## config.mk

```make
export PLATFORM = ihp-sg13g2
export DESIGN_NAME = new_element_popup_ctrl
export DESIGN_NICKNAME = d
export VERILOG_FILES = /design/src/rtl/new_element_popup_ctrl.sv
export SDC_FILE = /design/constraint.sdc
export NUM_CORES = 1
export LEC_CHECK = 0
export BUFFER_PORTS_ARGS = -buffer_cell sg13g2_buf_2
export CAP_MARGIN = 20
export CELL_PAD_IN_SITES_DETAIL_PLACEMENT = 1
export CELL_PAD_IN_SITES_GLOBAL_PLACEMENT = 2
export CORE_MARGIN = 30
export CORE_UTILIZATION = 43
export DETAILED_ROUTE_END_ITERATION = 6
export PLACE_DENSITY_LB_ADDON = 0.15
export SKIP_LAST_GASP = 1
export SLEW_MARGIN = 20
export SYNTH_ARGS = -nofsm -noshare
export SYNTH_HDL_FRONTEND = slang
export SYNTH_SLANG_ARGS = --single-unit
export TNS_END_PERCENT = 1
```

## constraint.sdc

```tcl
create_clock -name Clk -period 1.6 [get_ports Clk]
set_input_delay 0.32 -clock Clk [delete_from_list [all_inputs] [get_ports Clk]]
set_output_delay 0.32 -clock Clk [all_outputs]
set_load 0.05 [all_outputs]
```

## src/rtl/new_element_popup_ctrl.sv

```systemverilog
// new_element_popup_ctrl: queues "element unlocked" events and sequences the
// full-screen popup shown by the color mapper. ScreenMode only changes on a
// FrameStart edge, except at reset. Each popup stays up for HOLD_FRAMES
// frames, or until the player clicks.
// Optional build macro: POPUP_DEDUP_EN -- drop an accepted index that is
// already queued or currently shown.
module new_element_popup_ctrl #(
    parameter int unsigned ELEM_W      = 10,
    parameter int unsigned MAX_ELEMENT = 720,
    parameter int unsigned FIFO_DEPTH  = 4,
    parameter int unsigned HOLD_FRAMES = 180
) (
    input  logic              Clk,
    input  logic              Reset,
    input  logic              FrameStart,
    input  logic              UnlockValid,
    input  logic [ELEM_W-1:0] UnlockIdx,
    output logic              UnlockReady,
    input  logic              MouseBtn,
    output logic              ScreenMode,
    output logic [ELEM_W-1:0] NewElement,
    output logic              Busy
);
    localparam int unsigned PTR_W = (FIFO_DEPTH > 1) ? $clog2(FIFO_DEPTH) : 1;
    localparam int unsigned CNT_W = $clog2(FIFO_DEPTH + 1);
    localparam int unsigned FRM_W = $clog2(HOLD_FRAMES + 1);

    typedef enum logic [1:0] {
        S_IDLE = 2'd0,
        S_ARM  = 2'd1,
        S_SHOW = 2'd2,
        S_EXIT = 2'd3
    } state_e;

    state_e              state_q, state_d;
    logic [ELEM_W-1:0]   fifo_q [FIFO_DEPTH];
    logic [PTR_W-1:0]    wr_ptr_q, rd_ptr_q;
    logic [CNT_W-1:0]    count_q, count_d;
    logic [FRM_W-1:0]    frame_cnt_q, frame_cnt_d;
    logic                dismiss_armed_q, dismiss_armed_d;
    logic                mouse_q;
    logic                screen_mode_q, screen_mode_d;
    logic [ELEM_W-1:0]   new_elem_q, new_elem_d;

    logic idx_valid;
    logic is_dup;
    logic push;
    logic pop;
    logic click;

    // Queue handshake, pop request and qualified click detection
    assign UnlockReady = !Reset && (count_q < CNT_W'(FIFO_DEPTH));
    assign idx_valid   = (UnlockIdx != '0) && (32'(UnlockIdx) <= MAX_ELEMENT);
    assign push        = UnlockValid && UnlockReady && idx_valid && !is_dup;
    assign pop         = (state_q == S_IDLE) && (count_q != '0);
    assign click       = MouseBtn && !mouse_q && dismiss_armed_q;
    assign count_d     = count_q + CNT_W'(push) - CNT_W'(pop);

    // Duplicate detection against queued entries and the element on screen
    always_comb begin
        is_dup = 1'b0;
`ifdef POPUP_DEDUP_EN
        for (int unsigned i = 0; i < FIFO_DEPTH; i++) begin
            if ((CNT_W'(i) < count_q) &&
                (fifo_q[PTR_W'(rd_ptr_q + PTR_W'(i))] == UnlockIdx)) begin
                is_dup = 1'b1;
            end
        end
        if ((state_q != S_IDLE) && (new_elem_q == UnlockIdx)) begin
            is_dup = 1'b1;
        end
`endif
    end

    // State register
    always_ff @(posedge Clk) begin
        if (Reset) begin
            state_q <= S_IDLE;
        end else begin
            state_q <= state_d;
        end
    end

    // Next-state logic; a click takes priority over a coincident FrameStart
    always_comb begin
        state_d = state_q;
        case (state_q)
            S_IDLE: if (count_q != '0) state_d = S_ARM;
            S_ARM:  if (FrameStart) state_d = S_SHOW;
            S_SHOW: begin
                if (click) begin
                    state_d = S_EXIT;
                end else if (FrameStart && (frame_cnt_q == FRM_W'(1))) begin
                    state_d = S_IDLE;
                end
            end
            S_EXIT: if (FrameStart) state_d = S_IDLE;
            default: state_d = S_IDLE;
        endcase
    end

    // Output and frame-counter next values
    always_comb begin
        screen_mode_d   = screen_mode_q;
        new_elem_d      = new_elem_q;
        frame_cnt_d     = frame_cnt_q;
        dismiss_armed_d = dismiss_armed_q;
        case (state_q)
            S_IDLE: if (pop) new_elem_d = fifo_q[rd_ptr_q];
            S_ARM: begin
                if (FrameStart) begin
                    screen_mode_d   = 1'b1;
                    frame_cnt_d     = FRM_W'(HOLD_FRAMES);
                    dismiss_armed_d = 1'b0;
                end
            end
            S_SHOW: begin
                if (!MouseBtn) dismiss_armed_d = 1'b1;
                if (!click && FrameStart) begin
                    if (frame_cnt_q == FRM_W'(1)) begin
                        screen_mode_d = 1'b0;
                    end else begin
                        frame_cnt_d = frame_cnt_q - FRM_W'(1);
                    end
                end
            end
            S_EXIT: if (FrameStart) screen_mode_d = 1'b0;
            default: screen_mode_d = 1'b0;
        endcase
    end

    // Control and output registers
    always_ff @(posedge Clk) begin
        if (Reset) begin
            wr_ptr_q        <= '0;
            rd_ptr_q        <= '0;
            count_q         <= '0;
            frame_cnt_q     <= '0;
            dismiss_armed_q <= 1'b0;
            mouse_q         <= 1'b0;
            screen_mode_q   <= 1'b0;
            new_elem_q      <= '0;
        end else begin
            if (push) wr_ptr_q <= wr_ptr_q + PTR_W'(1);
            if (pop)  rd_ptr_q <= rd_ptr_q + PTR_W'(1);
            count_q         <= count_d;
            frame_cnt_q     <= frame_cnt_d;
            dismiss_armed_q <= dismiss_armed_d;
            mouse_q         <= MouseBtn;
            screen_mode_q   <= screen_mode_d;
            new_elem_q      <= new_elem_d;
        end
    end

    // Queue storage; contents are meaningless once the count says so
    always_ff @(posedge Clk) begin
        if (push) fifo_q[wr_ptr_q] <= UnlockIdx;
    end

    assign ScreenMode = screen_mode_q;
    assign NewElement = new_elem_q;
    assign Busy       = (state_q != S_IDLE) || (count_q != '0);

endmodule

```

==> key figures <==
Clocking
  – Inserted Clock Buffers: 17
  – CTS tree: done
  – Clock Tree Root: buf_4
  – CTS Buffer Depth: 2
  – Hold_buf cts: 0
  – Htree depth: 4
  – Clock-pin slew on the worst setup and hold paths: roughly 0.03 ns
  – Clock Sinks: 70
  – Postcts setup bufs: 0
  – Post-CTS Resized: 0
  – Clock latency at the later pin of the worst-skew pair: ~0.33 ns

Logic synthesis
  – Cell with the most instances after synthesis: dfrbpq_1
  – Synth unique cells: 28
  – Prevailing post-synth register cell: dfrbpq_1
  – Post-Syn Area: ~0.0060 mm2
  – #FFs+latches synth: 70
  – Mapped Avg Cell Area: around 21 um2
  – Area share of the largest cell type after synthesis: between 50% and 60%
  – YS warnings: 1
  – Synth area leader: dfrbpq_1
  – Post-synthesis cell count: 281
  – Register area share after synthesis: 57.0%
  – Main area contributors after synthesis: dfrbpq_1 57%, mux2_1 12%, mux4_1 6.3%, a21oi_1 3.8%, nand2_1 3.4%
  – Commonest cells in the netlist: 70 x dfrbpq_1, 41 x mux2_1, 28 x nand2_1

STA
  – Max-slew violation count: 0
  – PnR worst setup slack: 0.197 ns
  – Setup Viol. Count Final: 0
  – Setup_tns: 0 ns
  – Slew HR: between 80% and 90%
  – Max-fanout violation count: 1
  – Clk_skew: 0.00552 ns
  – Min Tclk post-route: 1.40 ns
  – Peak Freq: ~710 MHz
  – Hold slack: 0.151 ns
  – Worst-Margin Slew: ~0.27 ns
  – RSZ-0062 raised after global routing: false
  – Final hold violations: 0
  – Final Cycle Share: just under 90%

Power
  – Max VDD drop: between 4 and 5 mV
  – Leakage power: between 400 and 500 nW
  – PwrDens: 760 mW/mm2

Drt
  – DRT Pass-1 Iters: 4
  – DRC: 0
  – Vias post-DR: 2360
  – Post-Route WL: between 10000 and 15000 um
  – Initial DRC count: 84
  – Post-DRT Antenna Nets: 0
  – Drt wl/cell: 26.0 um
  – Number of vias per cell: around 5.6

Critical path
  – Required @ worst endpoint: roughly 1.3 ns
  – Crit path DAT: approximately 1.1 ns
  – CP endpoint kind: output pin
  – Reg2reg setup slack: ~0.33 ns
  – CP max FO: 7
  – Crit Path Class: flop to output pin
  – Setup crit start kind: flop

Floorplanning
  – Starting Density: between 40% and 50%
  – N_taps: 0
  – FP Rows: 31
  – Die Wd: between 150 and 200 um
  – Die Span Y: 178 um
  – Die Footprint: roughly 0.032 mm2
  – # IOs: 28
  – Area of the core: ~0.014 mm2

GRT
  – Gr busiest metal: Metal2
  – GRT Util Overall: roughly 4.9%
  – Grt Metal4 use: 0%
  – GR Util Metal2: 11.6%
  – Largest net degree at the start of global routing: 17
  – Antenna violations before repair: 0
  – Vias in the first global route: 2597
  – GRT overflow: 0
  – Global routing usage on Metal3: under 10%
  – First-pass GRT wire length: ~17000 um

Layout
  – Design Area, Final: around 0.0074 mm2
  – Layout area overhead: 22.5%
  – Nets: approximately 430
  – Multi-input gate area: 0.00241 mm2
  – Non-filler cells, final: between 400 and 500
  – Diodes inserted: 0
  – Share of cells above drive strength 1: 12.4%
  – Fillcell total: 887
  – FF+latch area: ~0.0034 mm2

Placed design
  – Port-buffer cells: 27
  – Dpl cells: 391
  – GPL Wtd Cong: about 0.47
  – DP Wirelength: between 8000 and 9000 um
  – DP Area: between 0.006 and 0.007 mm2
  – Pre-CTS WS: between 0.04 and 0.05 ns

Status
  – Status: finished with violations
  – Violated checks: max-fanout violations

Min path
  – Hold crit path type: primary input to flop

Job
  – Max Cap Viol: 0
-- stage by stage --
stage                     util, %  total power [W]
after CTS                    53.5          0.00567
after floorplan                 -          0.00400
final                        53.5          0.00560
after detailed placement     50.3          0.00437
after global placement       50.3          0.00435
after global routing         53.5          0.00590
-- state kept, by name, indices dropped and copies added (netlist names), 2 cells and up --
register	flops
count_q	3
wr_ptr_q	2
fifo_q	40
state_q	2
NewElement	10
rd_ptr_q	2
frame_cnt_q	8
-- layout make-up --
| cell class | instances | share of cell area (%) |
|---|---|---|
| flip-flops and latches | 70 | 46.5 |
| repair buffers | 55 | 7.06 |
| clock buffers | 17 | 5.32 |
| tie cells | 70 | 6.89 |
| clock inverters | 10 | 0.738 |
| inverters | 10 | 0.738 |
| multi-input cells | 186 | 32.7 |
-- cells by family after synthesis --
| family | synth area share [%] |
|---|---|
| and+or+nand+nor | 13.6 |
| muxes | 18.7 |
| AOI/OAI and AO/OA | 5.85 |
| DFF | 57.0 |
| buffers and inverters | 2.80 |
| other | 0.121 |
| xor gates and xnor gates | 1.93 |
-- worst paths after layout --
kind / start / endpoint / cells past startpoint
worst min register to register: NewElement[1] / NewElement[1] / 2
worst max-delay path: count_q[0] / Busy / 3
worst max register to register: count_q[0] / NewElement[4] / 5
worst min-delay path: MouseBtn / mouse_q / 3
-- routing by layer --
metal / wire (um) / vias to the layer above
Metal5: 0 / -
Metal4: 81 / 0
Metal3: 5200 / 14
Metal2: 5580 / 1083
Metal1: - / 1263
-- power breakdown --
group | internal (W) | switching [W] | total (W)
Combinational | 0.000560 | 0.000686 | 0.00125
Clock | 0.000772 | 0.000510 | 0.00128
Sequential | 0.00290 | 0.000180 | 0.00308
-- critical path, stage by stage, from the launching register on --
cell and delay, ns:
dfrbpq_1 0.24, nor3_1 0.24, nand2_1 0.11, buf_2 0.16
-- layout by cell type, fill, tap and decap left out, types with 9 or more instances in the layout --
cell type,synthesis,routed
dfrbpq_1,70,70
tiehi,1,70
mux2_1,41,41
nand2_1,28,28
buf_2,3,28
a21oi_1,25,25
buf_1,10,21
inv_1,10,20
buf_8,0,19
nor3_1,11,11
mux4_1,10,10
nor2_1,9,9
o21ai_1,9,9
Power figures use the tool's default switching activity.
